--- src/rtl/mult_share_pkg.sv ---
// Shared constants, scheduler state type and saturating counter helper for mult_share_sched.
package mult_share_pkg;

  localparam int unsigned OP_W   = 4;
  localparam int unsigned PROD_W = 8;

  typedef enum logic [1:0] {
    IDLE,
    CALC,
    RESP
  } sched_state_t;

  function automatic logic [15:0] sat_inc16(input logic [15:0] v);
    return (v == '1) ? v : v + 16'd1;
  endfunction

endpackage

--- src/rtl/mult_share_sched_if.sv ---
// Request/response bundle between requesting engines (master) and mult_share_sched (slave).
interface mult_share_sched_if
  import mult_share_pkg::*;
#(
  parameter int unsigned NREQ = 4,
  parameter int unsigned ID_W = $clog2(NREQ)
);

  logic [NREQ-1:0]      req_valid;
  logic [NREQ*OP_W-1:0] req_a;
  logic [NREQ*OP_W-1:0] req_b;
  logic [NREQ-1:0]      req_ready;
  logic                 resp_valid;
  logic                 resp_ready;
  logic [PROD_W-1:0]    resp_p;
  logic [ID_W-1:0]      resp_id;
  logic                 busy;

  modport slave (
    input  req_valid, req_a, req_b, resp_ready,
    output req_ready, resp_valid, resp_p, resp_id, busy
  );

  modport master (
    output req_valid, req_a, req_b, resp_ready,
    input  req_ready, resp_valid, resp_p, resp_id, busy
  );

endinterface

--- src/rtl/rr_arbiter.sv ---
// Round-robin arbiter: first set request at or above i_ptr, wrapping, as one-hot and index.
module rr_arbiter #(
  parameter int unsigned NREQ = 4,
  parameter int unsigned ID_W = $clog2(NREQ)
) (
  input  logic [NREQ-1:0] i_req,
  input  logic [ID_W-1:0] i_ptr,
  output logic [NREQ-1:0] o_grant,
  output logic [ID_W-1:0] o_idx,
  output logic            o_any
);

  int unsigned     w_k;
  logic [ID_W-1:0] w_kk;

  // Walk from the farthest offset down so the closest requester to i_ptr wins last.
  always_comb begin
    o_grant = '0;
    o_idx   = '0;
    o_any   = 1'b0;
    w_k     = 0;
    w_kk    = '0;
    for (int unsigned off = NREQ; off > 0; off--) begin
      w_k = 32'(i_ptr) + off - 1;
      if (w_k >= NREQ) w_k = w_k - NREQ;
      w_kk = ID_W'(w_k);
      if (i_req[w_kk]) begin
        o_grant       = '0;
        o_grant[w_kk] = 1'b1;
        o_idx         = w_kk;
        o_any         = 1'b1;
      end
    end
  end

endmodule

--- src/rtl/wallace_tree_multiplier.sv ---
// Unsigned 4x4 Wallace-tree multiplier: two 3:2 carry-save stages then a final carry-propagate add.
module wallace_tree_multiplier
  import mult_share_pkg::*;
(
  input  logic [OP_W-1:0]   i_a,
  input  logic [OP_W-1:0]   i_b,
  output logic [PROD_W-1:0] o_p
);

  logic [PROD_W-1:0] w_pp [OP_W];
  logic [PROD_W-1:0] w_s1, w_c1, w_s2, w_c2;

  for (genvar gi = 0; gi < OP_W; gi++) begin : g_pp
    assign w_pp[gi] = i_b[gi] ? (PROD_W'(i_a) << gi) : '0;
  end

  // Carries out of bit 7 are dropped; the product never exceeds 8 bits so the sum stays exact.
  assign w_s1 = w_pp[0] ^ w_pp[1] ^ w_pp[2];
  assign w_c1 = ((w_pp[0] & w_pp[1]) | (w_pp[0] & w_pp[2]) | (w_pp[1] & w_pp[2])) << 1;
  assign w_s2 = w_s1 ^ w_c1 ^ w_pp[3];
  assign w_c2 = ((w_s1 & w_c1) | (w_s1 & w_pp[3]) | (w_c1 & w_pp[3])) << 1;
  assign o_p  = w_s2 + w_c2;

endmodule

--- src/rtl/mult_share_sched.sv ---
// Round-robin scheduler sharing one 4x4 multiplier among NREQ requesters.
// Optional MULT_SHARE_STATS_EN adds op_count / stall_cycles saturating counters.
module mult_share_sched
  import mult_share_pkg::*;
#(
  parameter int unsigned NREQ = 4,
  parameter int unsigned ID_W = $clog2(NREQ)
) (
  input  logic                 clk,
  input  logic                 rst,
  mult_share_sched_if.slave    bus
`ifdef MULT_SHARE_STATS_EN
  ,
  output logic [15:0]          op_count,
  output logic [15:0]          stall_cycles
`endif
);

  sched_state_t      r_state;
  logic [ID_W-1:0]   r_rr_ptr;
  logic [ID_W-1:0]   r_gnt_id;
  logic [OP_W-1:0]   r_op_a;
  logic [OP_W-1:0]   r_op_b;
  logic [PROD_W-1:0] r_resp_p;
  logic [ID_W-1:0]   r_resp_id;
  logic              r_resp_valid;
  logic              r_busy;

  logic [NREQ-1:0]   w_grant;
  logic [ID_W-1:0]   w_idx;
  logic              w_any;
  logic              w_accept;
  logic [OP_W-1:0]   w_sel_a;
  logic [OP_W-1:0]   w_sel_b;
  logic [PROD_W-1:0] w_prod;
  logic [ID_W-1:0]   w_ptr_next;

  rr_arbiter #(
    .NREQ (NREQ),
    .ID_W (ID_W)
  ) u_arb (
    .i_req   (bus.req_valid),
    .i_ptr   (r_rr_ptr),
    .o_grant (w_grant),
    .o_idx   (w_idx),
    .o_any   (w_any)
  );

  wallace_tree_multiplier u_mult (
    .i_a (r_op_a),
    .i_b (r_op_b),
    .o_p (w_prod)
  );

  // Reset overrides any same-cycle accept so nothing is handed over during reset.
  assign w_accept      = (r_state == IDLE) && !rst && w_any;
  assign bus.req_ready = w_accept ? w_grant : '0;

  assign w_sel_a    = bus.req_a[w_idx*OP_W +: OP_W];
  assign w_sel_b    = bus.req_b[w_idx*OP_W +: OP_W];
  assign w_ptr_next = (r_resp_id == ID_W'(NREQ - 1)) ? '0 : r_resp_id + 1'b1;

  assign bus.resp_valid = r_resp_valid;
  assign bus.resp_p     = r_resp_p;
  assign bus.resp_id    = r_resp_id;
  assign bus.busy       = r_busy;

  always_ff @(posedge clk) begin
    if (rst) begin
      r_state      <= IDLE;
      r_rr_ptr     <= '0;
      r_gnt_id     <= '0;
      r_op_a       <= '0;
      r_op_b       <= '0;
      r_resp_p     <= '0;
      r_resp_id    <= '0;
      r_resp_valid <= 1'b0;
      r_busy       <= 1'b0;
    end else begin
      case (r_state)
        IDLE: begin
          if (w_any) begin
            r_op_a   <= w_sel_a;
            r_op_b   <= w_sel_b;
            r_gnt_id <= w_idx;
            r_busy   <= 1'b1;
            r_state  <= CALC;
          end
        end
        CALC: begin
          r_resp_p     <= w_prod;
          r_resp_id    <= r_gnt_id;
          r_resp_valid <= 1'b1;
          r_state      <= RESP;
        end
        RESP: begin
          if (bus.resp_ready) begin
            r_rr_ptr     <= w_ptr_next;
            r_resp_valid <= 1'b0;
            r_busy       <= 1'b0;
            r_state      <= IDLE;
          end
        end
        default: begin
          r_state <= IDLE;
        end
      endcase
    end
  end

`ifdef MULT_SHARE_STATS_EN
  logic [15:0] r_op_count;
  logic [15:0] r_stall_cycles;

  always_ff @(posedge clk) begin
    if (rst) begin
      r_op_count     <= '0;
      r_stall_cycles <= '0;
    end else if (r_state == RESP) begin
      if (bus.resp_ready) r_op_count     <= sat_inc16(r_op_count);
      else                r_stall_cycles <= sat_inc16(r_stall_cycles);
    end
  end

  assign op_count     = r_op_count;
  assign stall_cycles = r_stall_cycles;
`endif

endmodule

--- src/flat_wrapper.sv ---
// flat-port wrapper written by rule: the top's interface ports become plain ports
module mult_share_sched_flat import mult_share_pkg::*;
#(
  parameter int unsigned NREQ = 4,
  parameter int unsigned ID_W = $clog2(NREQ)
)
  (clk, rst, bus_req_valid, bus_req_a, bus_req_b, bus_resp_ready, bus_req_ready, bus_resp_valid, bus_resp_p, bus_resp_id, bus_busy);
  mult_share_sched_if #(.NREQ(NREQ), .ID_W(ID_W)) bus_i ();
  input  logic clk;
  input  logic rst;
  input wire logic [$bits(bus_i.req_valid)-1:0] bus_req_valid;
  input wire logic [$bits(bus_i.req_a)-1:0] bus_req_a;
  input wire logic [$bits(bus_i.req_b)-1:0] bus_req_b;
  input wire logic [$bits(bus_i.resp_ready)-1:0] bus_resp_ready;
  output wire logic [$bits(bus_i.req_ready)-1:0] bus_req_ready;
  output wire logic [$bits(bus_i.resp_valid)-1:0] bus_resp_valid;
  output wire logic [$bits(bus_i.resp_p)-1:0] bus_resp_p;
  output wire logic [$bits(bus_i.resp_id)-1:0] bus_resp_id;
  output wire logic [$bits(bus_i.busy)-1:0] bus_busy;
  assign bus_i.req_valid = bus_req_valid;
  assign bus_i.req_a = bus_req_a;
  assign bus_i.req_b = bus_req_b;
  assign bus_i.resp_ready = bus_resp_ready;
  assign bus_req_ready = bus_i.req_ready;
  assign bus_resp_valid = bus_i.resp_valid;
  assign bus_resp_p = bus_i.resp_p;
  assign bus_resp_id = bus_i.resp_id;
  assign bus_busy = bus_i.busy;
  mult_share_sched #(.NREQ(NREQ), .ID_W(ID_W)) u_core (.clk(clk), .rst(rst), .bus(bus_i));
endmodule
--- config.mk ---
export PLATFORM = asap7
export DESIGN_NAME = mult_share_sched_flat
export DESIGN_NICKNAME = d
export VERILOG_FILES = /design/src/rtl/mult_share_pkg.sv /design/src/rtl/mult_share_sched_if.sv /design/src/rtl/rr_arbiter.sv /design/src/rtl/wallace_tree_multiplier.sv /design/src/rtl/mult_share_sched.sv /design/src/flat_wrapper.sv
export SDC_FILE = /design/constraint.sdc
export NUM_CORES = 1
export LEC_CHECK = 0
export ABC_AREA = 0
export ABC_CLOCK_PERIOD_IN_PS = 460
export BUFFER_PORTS_ARGS = -buffer_cell BUFx2_ASAP7_75t_R
export CORE_ASPECT_RATIO = 0.6
export CORE_MARGIN = 2.5
export CORE_UTILIZATION = 42
export CORNER = TC
export CTS_CLUSTER_DIAMETER = 25
export DETAILED_ROUTE_END_ITERATION = 6
export GPL_ROUTABILITY_DRIVEN = 0
export MAX_ROUTING_LAYER = M5
export PLACE_DENSITY = 0.76
export SLEW_MARGIN = 5
export SYNTH_ARGS = -nofsm -noshare
export SYNTH_HDL_FRONTEND = slang
export SYNTH_SLANG_ARGS = --single-unit
--- constraint.sdc ---
# times in ps, capacitances in fF
create_clock -name clk -period 460 [get_ports clk]
set_input_delay 92 -clock clk [delete_from_list [all_inputs] [get_ports clk]]
set_output_delay 92 -clock clk [all_outputs]
set_load 3 [all_outputs]
# After elaboration in Yosys (flattened, before gate mapping)
# Cells that the tools add are included.
# op_classes
addsub,14
n_bitwise,14
shifts,2
n_eq_ne,5
order_cmp,12
mux,45
reduce_logical,15
# op_table
operator,n
$ge 32x3->1 const B,4
$shiftx 16x5->4,2
$mux 4,6
$mux 2,11
$and 6x7->7,2
$mux 1,14
$or 7x7->7,2
$lt 2x3->1 const B,4
$sub 3x1->4 const B,3
$add 8x8->8,1
$bmux 1 s2,4
$demux 1 s2,4
$ge 2x1->1 const B,4
$reduce_and 2->1,4
$sub 2x1->2 const B,4
$and 7x7->7,1
$mux 7,1
$xor 6x7->7,1
$xor 7x7->7,1
$add 2x2->3 const B,2
$and 4x6->6,1
$and 5x6->6,1
$logic_and 1x1->1,6
$mux 6,1
other kinds (20),23
# totals
elab_cells,116
output_inout_bits,16
in_bits,39
register_bits,26

# Logic depth before layout (Yosys ltp)
# Gate-level depths: netlist (run 1).
# logic_depth
depth_word,13
ltp_mapped,10
depth_no_buf,9

# Cells and area by module
# From an unflattened synthesis (run 1), not the netlist that was laid out.
# hier_totals
hier_cells,227
area_unflattened_um2,29.772
# modules_own_cells
mod,seq_area_each_um2,area_each_um2,instances,cells_per_inst
mult_share_sched,7.582,20.908,1,149
wallace_tree_multiplier,0.000,5.278,1,45
rr_arbiter,0.000,3.587,1,33

# Least setup slack after synthesis (run 1)
# OpenSTA, ideal clock, no wires.
# synth_path
path_type,register to register
from,reg u_core.r_op_b[1]
to,"reg u_core.r_resp_p[5], in the netlist u_core.bus.resp_p[5]"
stages_incl_launch_ff,10
setup_slack_ps,51.3
arrival_ps,388.5
path_buffers,1
path_cell_list,DFFHQNx1 -> BUFx2 -> OR2x2 -> FAx1 -> FAx1 -> OR3x1 -> FAx1 -> XNOR2x2 -> XNOR2x2 -> OA211x2
# synth_between
elab_chain_cells,8
elab_cells_between_ends,15
classes_between,1 x add/sub; 1 x mux; 13 x bitwise
# synth_rtl
element,line_no,source
start: declaration,mult_share_sched.sv:23,logic [OP_W-1:0] r_op_b;
start signal: assignment,mult_share_sched.sv:84,r_op_b <= w_sel_b;
$mux 5 (*),wallace_tree_multiplier.sv:14,assign w_pp[gi] = i_b[gi] ? (PROD_W'(i_a) << gi) : '0;
$and 4x5->5,wallace_tree_multiplier.sv:19,assign w_c1 = ((w_pp[0] & w_pp[1]) | (w_pp[0] & w_pp[2]) | (w_pp[1] & w_pp[2])) << 1;
$or 5x6->6,wallace_tree_multiplier.sv:19,
$or 6x6->6,wallace_tree_multiplier.sv:19,
$and 6x7->7,wallace_tree_multiplier.sv:21,assign w_c2 = ((w_s1 & w_c1) | (w_s1 & w_pp[3]) | (w_c1 & w_pp[3])) << 1;
$or 7x7->7 (2 in series),wallace_tree_multiplier.sv:21,
$add 8x8->8 (*),wallace_tree_multiplier.sv:22,assign o_p = w_s2 + w_c2;
end signal: assignment,mult_share_sched.sv:91,r_resp_p <= w_prod;
end: declaration,mult_share_sched.sv:24,logic [PROD_W-1:0] r_resp_p;
# Every way passes the cells marked *; elsewhere a longest branch is shown, timed or not.
# A chain may end at the register's enable or synchronous reset.

# Worst setup path after layout (run 1)
# layout_path
from,reg u_core.r_op_a[0]
to,"reg u_core.r_resp_p[4], in the netlist u_core.bus.resp_p[4]"
# layout_between
elab_chain_cells,8
elab_cells_between_ends,19
classes_between,1 x add/sub; 4 x mux; 14 x bitwise
# layout_rtl
element,line_no,source
start: declaration,mult_share_sched.sv:22,logic [OP_W-1:0] r_op_a;
start signal: assignment,mult_share_sched.sv:83,r_op_a <= w_sel_a;
"$mux 4, or another cell as far along",wallace_tree_multiplier.sv:14,
$and 4x5->5 / $and 4x6->6 (equally long branches),wallace_tree_multiplier.sv:19,
$or 5x6->6,wallace_tree_multiplier.sv:19,
$or 6x6->6,wallace_tree_multiplier.sv:19,
$and 6x7->7,wallace_tree_multiplier.sv:21,
$or 7x7->7 (2 in series),wallace_tree_multiplier.sv:21,
$add 8x8->8 (*),wallace_tree_multiplier.sv:22,
via u_core.u_mult.o_p[4],wallace_tree_multiplier.sv:7,output logic [PROD_W-1:0] o_p
# The timed path passes the listed nets; every way through them passes the cells marked *.

==> results.md, run 1 <==
- RR Startpoint: u_core.r_op_a[0]$_SDFFE_PP0P_
- Fill cells: slightly below 400
- Clock Tree Buf Depth: 2
- Share of post-route cells with drive strength above 1: between 40 and 50%
- H-tree depth: 1
- Tot GR Track Use: under 10%
- Syn nets: 293
- Top-Level Pins: 55
- Hold-fix buffers, CTS: 0
- Final Setup Violations: 0
- Starting Density: between 40% and 50%
- Clk sinks: 26
- WHS: around 55 ps
- Fraction of registers with async set/reset: 0%
- Drt wl/cell: about 2.1 µm
- Final Max Tran Viols: 0
- Clock Skews: around 3.3 ps
- Avg Vias per Cell: a little over 7
- M3 routed wirelength: about 300 µm
- Iter 0 DRT Violations: about 100
- Crit Path Max Fanout: 6
- Rows: 23
- Via count: 2486
- Arrival time of the worst setup path: approximately 450 ps
- Die width: 16.0 µm
- M2 WL: approximately 270 µm
- Clock transition at the registers of the reported paths: around 28 ps
- Mapped cell area: approximately 30 µm²
- Sequential area share after synthesis: between 20% and 30%
- Final WL: around 730 µm
- Worst path most repeated cell: FAx1
- First-pass GRT wire length: 1140 µm
- Hold WC Path Type: input pin to flip-flop
- Hold wc startpoint: rst
- Drt drc: 0
- Total die area: approximately 190 µm²
- Synthesis-stage register bit count: 26
- Routed length on M4: a little over 80 µm
- Crit. Startpoint: u_core.r_op_a[0]$_SDFFE_PP0P_
- Max Used Layer: M5
- Area of the multi-input gates: roughly 20 µm²
- Final std cells w/o fill: 346
- RSZ-0062 raised after global routing: false
- Most common cell after layout, fill and taps aside: BUFx2
- Largest net degree at the start of global routing: 18
- Core area: 67.7 µm²
- Worst slack, placed: between 50 and 60 ps
- Slew @ Worst Pin: between 100 and 150 ps
- Clock root buffer: BUFx4
- VDD IR-drop max: approximately 2400 µV
- Setup Crit Path Kind: flip-flop to flip-flop
- Worst skew pair latency: between 50 and 60 ps
- Final setup margin: around 64 ps
- Final worst path period need: 396 ps
- DP HPWL: slightly above 600 µm
- Part of the cycle the worst path needs: around 86%
- Mapped Avg Cell Area: around 0.12 µm²
- Cts repair resizes: 0
- Placed Instances: roughly 340
- CTS tree: built
- CP Cell Sequence: NOR2x1, FAx1, INVx1, FAx1, OR3x1, FAx1, OR3x1, OA211x2
- Post-route ant nets: 0
- DRT Pass-1 Iters: 4
- Gr ovfl total: 0
- Antenna cells: 0
- Most frequent cells in the layout: BUFx2, INVx1, OA211x2
- FF+latch area: roughly 7.6 µm²
- Slowest-stage cell, CP: DFFHQNx1
- Max-slew headroom: between 60 and 70%
- Setup crit start kind: flip-flop
- Yosys warning total: 1
- Nets@finish: about 350
- CP max stage delay: a little under 80 ps
- Total leakage power: 31.0 nW
- Fmax: roughly 2.5 GHz
- Post-synthesis cell type count: 34
- Worst Path Required: around 510 ps
- Input/output buffers: 54
- Final hold violations: 0
- Setup_tns: 0 ps
- Number of global-route vias before repair: 2275
- Element type at the critical path end: flip-flop
- Main synth FF type: DFFHQNx1
- Cells after Synth: roughly 250
- Setup repair bufs after CTS: 0
- Die height: roughly 12 µm
- CTS Buf Count: 3
- Max Cap Viol: 0
- Synthesis-to-layout area growth: 16.2%
- PwrDens: roughly 5400 nW/µm²
- Status: finished clean
==> power by group <==
part           internal [mW]  switching [mW]  total [mW]
combinational         0.0359          0.0360      0.0719
clock                 0.0159          0.0202      0.0361
sequential            0.0771         0.00586      0.0829
==> final timing paths <==
check	endpoint	slack [ps]	cells past startpoint
max	u_core.bus.resp_p[4]$_SDFFE_PP0P_	64	8
min	u_core.bus.resp_p[3]$_SDFFE_PP0P_	55	2
max reg2reg	u_core.bus.resp_p[4]$_SDFFE_PP0P_	64	8
min reg2reg	u_core.bus.resp_p[7]$_SDFFE_PP0P_	67	2
==> logic make-up after synthesis <==
family | synth area share, %
compound gates | 35.3
simple gates | 22.8
buf+inv | 9.52
flops | 24.9
xor+xnor | 4.21
fa+ha+maj | 3.35
==> stage by stage <==
| stage | utilization [%] | cell area [µm²] | power (mW) |
|---|---|---|---|
| final | 52.3 | 35.4 | 0.191 |
| after global routing | 52.3 | 35.4 | 0.197 |
| after CTS | 52.3 | 35.4 | 0.191 |
| after detailed placement | 51.7 | 35.0 | 0.158 |
| after global placement | 51.7 | 35.0 | 0.157 |
| after floorplan | - | 30.5 | 0.144 |
==> worst max-delay path, delay by kind of cell (launching register included) <==
family	cells	cell delay [ps]
flops	1	78
fa+ha+maj	3	152
compound gates	1	35
simple gates	3	107
buf+inv	1	19
==> metal layers <==
metal | GRT usage (%) | vias to the layer above
M4 | 2.10 | 49
M7 | - | -
M3 | 7.58 | 162
M5 | 2.51 | 0
M2 | 10.2 | 1293
M6 | - | 0
M1 | - | 982
==> final cells by class <==
type                            count  share of cell area [%]
Clock buffer                        4                    1.19
Inverter                           33                    4.08
Multi-Input combinational cell    175                    56.4
Sequential cell                    26                    21.4
Tap cell                           46                    3.79
Timing Repair Buffer               62                    13.1
==> registers in the layout, summed over array words and instances, names as in the netlist <==
| signal | count |
|---|---|
| u_core.bus.busy | 1 |
| u_core.bus.resp_id | 2 |
| u_core.bus.resp_p | 8 |
| u_core.bus.resp_valid | 1 |
| u_core.r_gnt_id | 2 |
| u_core.r_op_a | 4 |
| u_core.r_op_b | 4 |
| u_core.r_rr_ptr | 2 |
| u_core.r_state | 2 |
==> cells in the mapped netlist, types with 9 or more instances <==
library cell	number	area, µm²
OA211x2	27	3.15
AND4x1	10	1.02
DFFHQNx1	26	7.58
OR2x2	9	0.787
BUFx2	10	0.729
NOR2x1	17	1.49
OA21x2	15	1.53
AO21x1	21	1.84
INVx1	33	1.44
NAND2x1	11	0.962
Note: power is estimated with default switching activity, not from simulation.
==> run 2, diff against run 1 <==
- ABC_CLOCK_PERIOD_IN_PS: 460 -> not set
- CELL_PAD_IN_SITES_DETAIL_PLACEMENT: not set -> 0
- CELL_PAD_IN_SITES_GLOBAL_PLACEMENT: not set -> 2
- CORE_UTILIZATION: 42 -> 37
- PLACE_DENSITY: 0.76 -> 0.95
- clock period: 460 -> 482 ps (I/O delays scaled with it)
==> run 2 against run 1 <==
Global-route usage is 0.11 points lower. Critical path type unchanged. Routed wire length rose by 3.6%. Largest cell class unchanged. Worst hold slack gained 3.2 ps. Register-to-register slack worse by 4 ps. Core utilization is 7.4 points lower. First-iteration DRC count fell by 45%. Sequential share of layout area is essentially flat.
==> results.md, run 2 (synthesis results as in run 1) <==
- Hold wc startpoint: rst
- Switching Share: 33.0%
- Hold Path Depth: 2
- Total leakage power: a little over 30 nW
- Die height: around 12 µm
- WHS: between 50 and 60 ps
- Final worst path period need: approximately 420 ps
- Iter 0 DRT Violations: 57
- Worst skew pair latency: 56 ps
- Core area: about 79 µm²
- Internal power: ~0.12 mW
- Share of post-route cells with drive strength above 1: a little under half
- Most frequent cells in the layout: BUFx2, INVx1, OA211x2
- Clock Skews: 2.79 ps
- M3 routed wirelength: roughly 300 µm
- Final hold violations: 0
- Arrival time of the worst setup path: roughly 470 ps
- DRT Pass-1 Iters: 4
- Post-route ant nets: 0
- Reg-to-reg slack, setup: between 50 and 60 ps
- Total die area: roughly 200 µm²
- Clk pwr share: 19.5%
- PwrDens: just over 5000 nW/µm²
- CTS Buf Count: 3
- Setup_tns: 0 ps
- Most common cell after layout, fill and taps aside: BUFx2
- Number of global-route vias before repair: between 2000 and 2500
- Final WL: 752 µm
- Antenna cells: 0
- Avg Vias per Cell: between 7 and 8
- Input/output buffers: 54
- Largest register FFs: 8
- Clock Tree Buf Depth: 2
- Nets@finish: about 340
- Max-slew headroom: 69.3%
- First-pass GRT wire length: approximately 1200 µm
- Part of the cycle the worst path needs: between 80 and 90%
- Setup Crit Path Kind: flip-flop to flip-flop
- Fmax: approximately 2.4 GHz
- Final Max Tran Viols: 0
- Largest net degree at the start of global routing: 18
- Synthesis-to-layout area growth: 16.0%
- Setup crit start kind: flip-flop
- Max Cap Viol: 0
- Routed length on M4: 85 µm
- Combinational power share: a little over a third
- VDD IR-drop max: between 1000 and 1500 µV
- Final instance area: 35.4 µm²
- Hold endpoint: u_core.bus.resp_p[2]$_SDFFE_PP0P_
- Clock transition at the registers of the reported paths: roughly 28 ps
- Psw: approximately 0.06 mW
- R2r worst-path depth: 8
- Via count: roughly 2400
- Slew @ Worst Pin: approximately 98 ps
- Sequential share of power: between 40% and 50%
- H-tree depth: 1
- Clock root buffer: BUFx4
- Clk sinks: 26
- Hold-fix buffers, CTS: 0
- Placed Instances: around 340
- Setup repair bufs after CTS: 0
- R2r endpoint: u_core.bus.resp_p[5]$_SDFFE_PP0P_
- Crit Path Max Fanout: 6
- Drt drc: 0
- Hold WC Path Type: input pin to flip-flop
- Worst Path Required: 530 ps
- RSZ-0062 raised after global routing: false
- Element type at the critical path end: flip-flop
- DP HPWL: approximately 620 µm
- Die width: ~17 µm
- Fill cells: 416
- Rows: 25
- Cts repair resizes: 0
- Post-layout power: roughly 0.18 mW
- RR Startpoint: u_core.r_op_a[1]$_SDFFE_PP0P_
- Final Setup Violations: 0
- Drt wl/cell: approximately 2.2 µm
- CTS tree: built
- Top-Level Pins: 55
- M2 WL: between 200 and 300 µm
- Post-DP Area: between 30 and 40 µm²
- Tot GR Track Use: 5.81%
- Final std cells w/o fill: ~350
- Status: finished clean
- Starting Density: 38.7%
- Gr ovfl total: 0
## run 2: power by group through the flow
stage               combinational, mW  clock, mW  sequential, mW
finish                         0.0665     0.0356          0.0803
detailed placement             0.0666          0          0.0831
CTS                            0.0669     0.0361          0.0804
global placement               0.0667          0          0.0831
global route                   0.0700     0.0376          0.0809
floorplan                      0.0569          0          0.0803
## run 2: worst max-delay path by stage
stage / from / to / slack, ps / cells after the start
detailed placement: u_core.r_op_a[1]$_SDFFE_PP0P_ / u_core.bus.resp_p[5]$_SDFFE_PP0P_ / 54 / 8
global placement: u_core.r_op_b[0]$_SDFFE_PP0P_ / u_core.bus.resp_p[5]$_SDFFE_PP0P_ / 64 / 8
finish: u_core.r_op_a[1]$_SDFFE_PP0P_ / u_core.bus.resp_p[5]$_SDFFE_PP0P_ / 59 / 8
floorplan: u_core.r_op_b[1]$_SDFFE_PP0P_ / u_core.bus.resp_p[5]$_SDFFE_PP0P_ / 73 / 9
global route: u_core.r_op_a[1]$_SDFFE_PP0P_ / u_core.bus.resp_p[4]$_SDFFE_PP0P_ / 41 / 7
CTS: u_core.r_op_a[1]$_SDFFE_PP0P_ / u_core.bus.resp_p[4]$_SDFFE_PP0P_ / 56 / 7
## run 2: layout make-up
cell class | count | area [µm²] | share of cell area, %
tap | 50 | 1.46 | 4.12
inverter | 33 | 1.44 | 4.08
multi-input combinational | 175 | 20.0 | 56.5
timing repair buffer | 60 | 4.46 | 12.6
clock buffer | 4 | 0.423 | 1.20
sequential | 26 | 7.58 | 21.4
## run 2: critical path: stages, from the launching register on
cell and delay (ps):
DFFHQNx1 75, OR2x2 37, FAx1 56, FAx1 77, OR3x1 46, FAx1 28, XNOR2x2 43, XNOR2x2 28
OA211x2 25
## run 2: routing by layer
metal / global-route usage, % / share of wire (%) / vias up
M1: - / - / 978
M2: 9.71 / 39 / 1285
M3: 7.14 / 39 / 132
M4: 2.59 / 11 / 49
M5: 2.69 / 10 / 0
M6: - / 0 / 0
M7: - / 0 / -
## run 2: stage by stage
stage / utilization, % / setup WS [ps]
6_report: 44.9 / 59.3
5_1_grt: 44.9 / 41.3
4_1_cts: 44.9 / 56.1
3_5_place_dp: 44.4 / 54.3
3_3_place_gp: 44.4 / 63.9
2_1_floorplan: - / 73.3
==> run 3, diff against run 2 <==
- clock period: 482 -> 550 ps (I/O delays scaled with it)
==> run 3 against run 2 <==
Non-clock buffer count is 6 lower. Critical endpoint unchanged. Via count is 0.49% lower. Sequential cell count stayed put. Die area stayed put. Routed wire length is 1.6% lower. Design area is 1.6% lower.
==> results.md, run 3 (synthesis results as in run 1) <==
- Status: finished clean
- Clock Tree Buf Depth: 2
- Combinational power share: roughly 35%
- Number of global-route vias before repair: 2189
- VDD IR-drop max: roughly 1600 µV
- Die height: 12.0 µm
- Post-DP Area: around 34 µm²
- Most frequent cells in the layout: BUFx2, INVx1, OA211x2
- Setup repair bufs after CTS: 0
- PwrDens: approximately 4500 nW/µm²
- Via count: ~2400
- CTS tree: built
- Element type at the critical path end: flip-flop
- Final Max Tran Viols: 0
- Final WL: ~740 µm
- Final setup margin: between 100 and 150 ps
- Cts repair resizes: 0
- Part of the cycle the worst path needs: about 78%
- CP max stage delay: ~86 ps
- Clock root buffer: BUFx4
- Core area: a little under 80 µm²
- Clk pwr share: a little under a fifth
- Post-layout power: ~0.15 mW
- Slowest-stage cell, CP: DFFHQNx1
- Largest register FFs: 8
- Post-route ant nets: 0
- Switching Share: about 34%
- Clock transition at the registers of the reported paths: between 20 and 30 ps
- Starting Density: between 30 and 40%
- Hold-fix buffers, CTS: 0
- Synthesis-to-layout area growth: 14.2%
- Total die area: a little over 200 µm²
- Clk sinks: 26
- DRT Pass-1 Iters: 3
- Placed Instances: 338
- Clock Skews: around 4.3 ps
- Crit Path Max Fanout: 9
- Hold WC Path Type: flip-flop to flip-flop
- Top delay family on crit path: adder cells
- Rows: 25
- Max Cap Viol: 0
- Final instance area: about 35 µm²
- Drt drc: 0
- H-tree depth: 1
- Arrival time of the worst setup path: 478 ps
- Nets@finish: ~340
- Share of post-route cells with drive strength above 1: a little under half
- Final std cells w/o fill: around 340
- Worst slack, placed: approximately 110 ps
- Avg Vias per Cell: 7.11
- WHS: 67.6 ps
- RSZ-0062 raised after global routing: false
- Antenna cells: 0
- Most common cell after layout, fill and taps aside: BUFx2
- Tot GR Track Use: under 10%
- Setup Crit Path Kind: flip-flop to flip-flop
- Worst path most repeated cell: FAx1
- Drt wl/cell: ~2.2 µm
- Setup crit start kind: flip-flop
- Fmax: between 2 and 2.5 GHz
- Die width: 16.7 µm
- Setup_tns: 0 ps
- First-pass GRT wire length: 1160 µm
- Final Setup Violations: 0
- Input/output buffers: between 50 and 60
- Worst Path Required: approximately 600 ps
- Total leakage power: about 30 nW
- Gr ovfl total: 0
- CP Buf/Inv Count: 0
- Slew @ Worst Pin: 118 ps
- Top-Level Pins: 55
- Fin util: 44.2%
- Psw: roughly 0.052 mW
- CTS Buf Count: 3
- Iter 0 DRT Violations: 89
- Sequential share of power: a little under half
- Final hold violations: 0
- DP HPWL: a little over 600 µm
- Final worst path period need: between 400 and 500 ps
- Internal power: between 0.1 and 0.15 mW
- CP Cell Sequence: OR2x2, FAx1, FAx1, OR3x1, FAx1, XNOR2x2, XNOR2x2, OA211x2
- Worst skew pair latency: about 56 ps
- Max-slew headroom: 63.1%
- Largest net degree at the start of global routing: 19
==> run 3: path summary, 6_finish.rpt <==
check / endpoint / cells after the start / startpoint / slack [ps]
hold reg to reg: u_core.bus.resp_p[7]$_SDFFE_PP0P_ / 2 / u_core.bus.resp_p[7]$_SDFFE_PP0P_ / 68
hold / removal: u_core.bus.resp_p[7]$_SDFFE_PP0P_ / 2 / u_core.bus.resp_p[7]$_SDFFE_PP0P_ / 68
setup reg to reg: u_core.bus.resp_p[5]$_SDFFE_PP0P_ / 8 / u_core.r_op_b[1]$_SDFFE_PP0P_ / 119
setup / recovery: u_core.bus.resp_p[5]$_SDFFE_PP0P_ / 8 / u_core.r_op_b[1]$_SDFFE_PP0P_ / 119
==> run 3: power by group through the flow <==
stage / Sequential (mW) / Clock, mW / Combinational (mW)
after floorplan: 0.0704 / 0 / 0.0499
after global placement: 0.0755 / 0 / 0.0536
after detailed placement: 0.0757 / 0 / 0.0535
after CTS: 0.0733 / 0.0287 / 0.0537
after global routing: 0.0738 / 0.0304 / 0.0563
final: 0.0732 / 0.0283 / 0.0534
==> run 3: final cells by class <==
type | count | area [µm²]
clock buffer | 3 | 0.306
clock inverter | 1 | 0.0729
fill | 420 | 43.9
inverter | 33 | 1.44
multi-input combinational | 175 | 20.0
sequential | 26 | 7.58
tap | 50 | 1.46
timing repair buffer | 54 | 3.94
==> run 3: worst reg2reg max path, stage by stage, from the launching register on <==
cell and delay (ps):
DFFHQNx1 86, OR2x2 38, FAx1 57, FAx1 75
OR3x1 45, FAx1 27, XNOR2x2 43, XNOR2x2 28
OA211x2 24
==> run 3: metal layers <==
| layer | GRT usage, % | wire (µm) | vias up |
|---|---|---|---|
| M7 | - | 0 | - |
| M2 | 10.4 | 298 | 1283 |
| M3 | 6.73 | 286 | 137 |
| M5 | 2.28 | 70 | 0 |
| M4 | 2.28 | 83 | 46 |
| M1 | - | - | 966 |
| M6 | - | 0 | 0 |
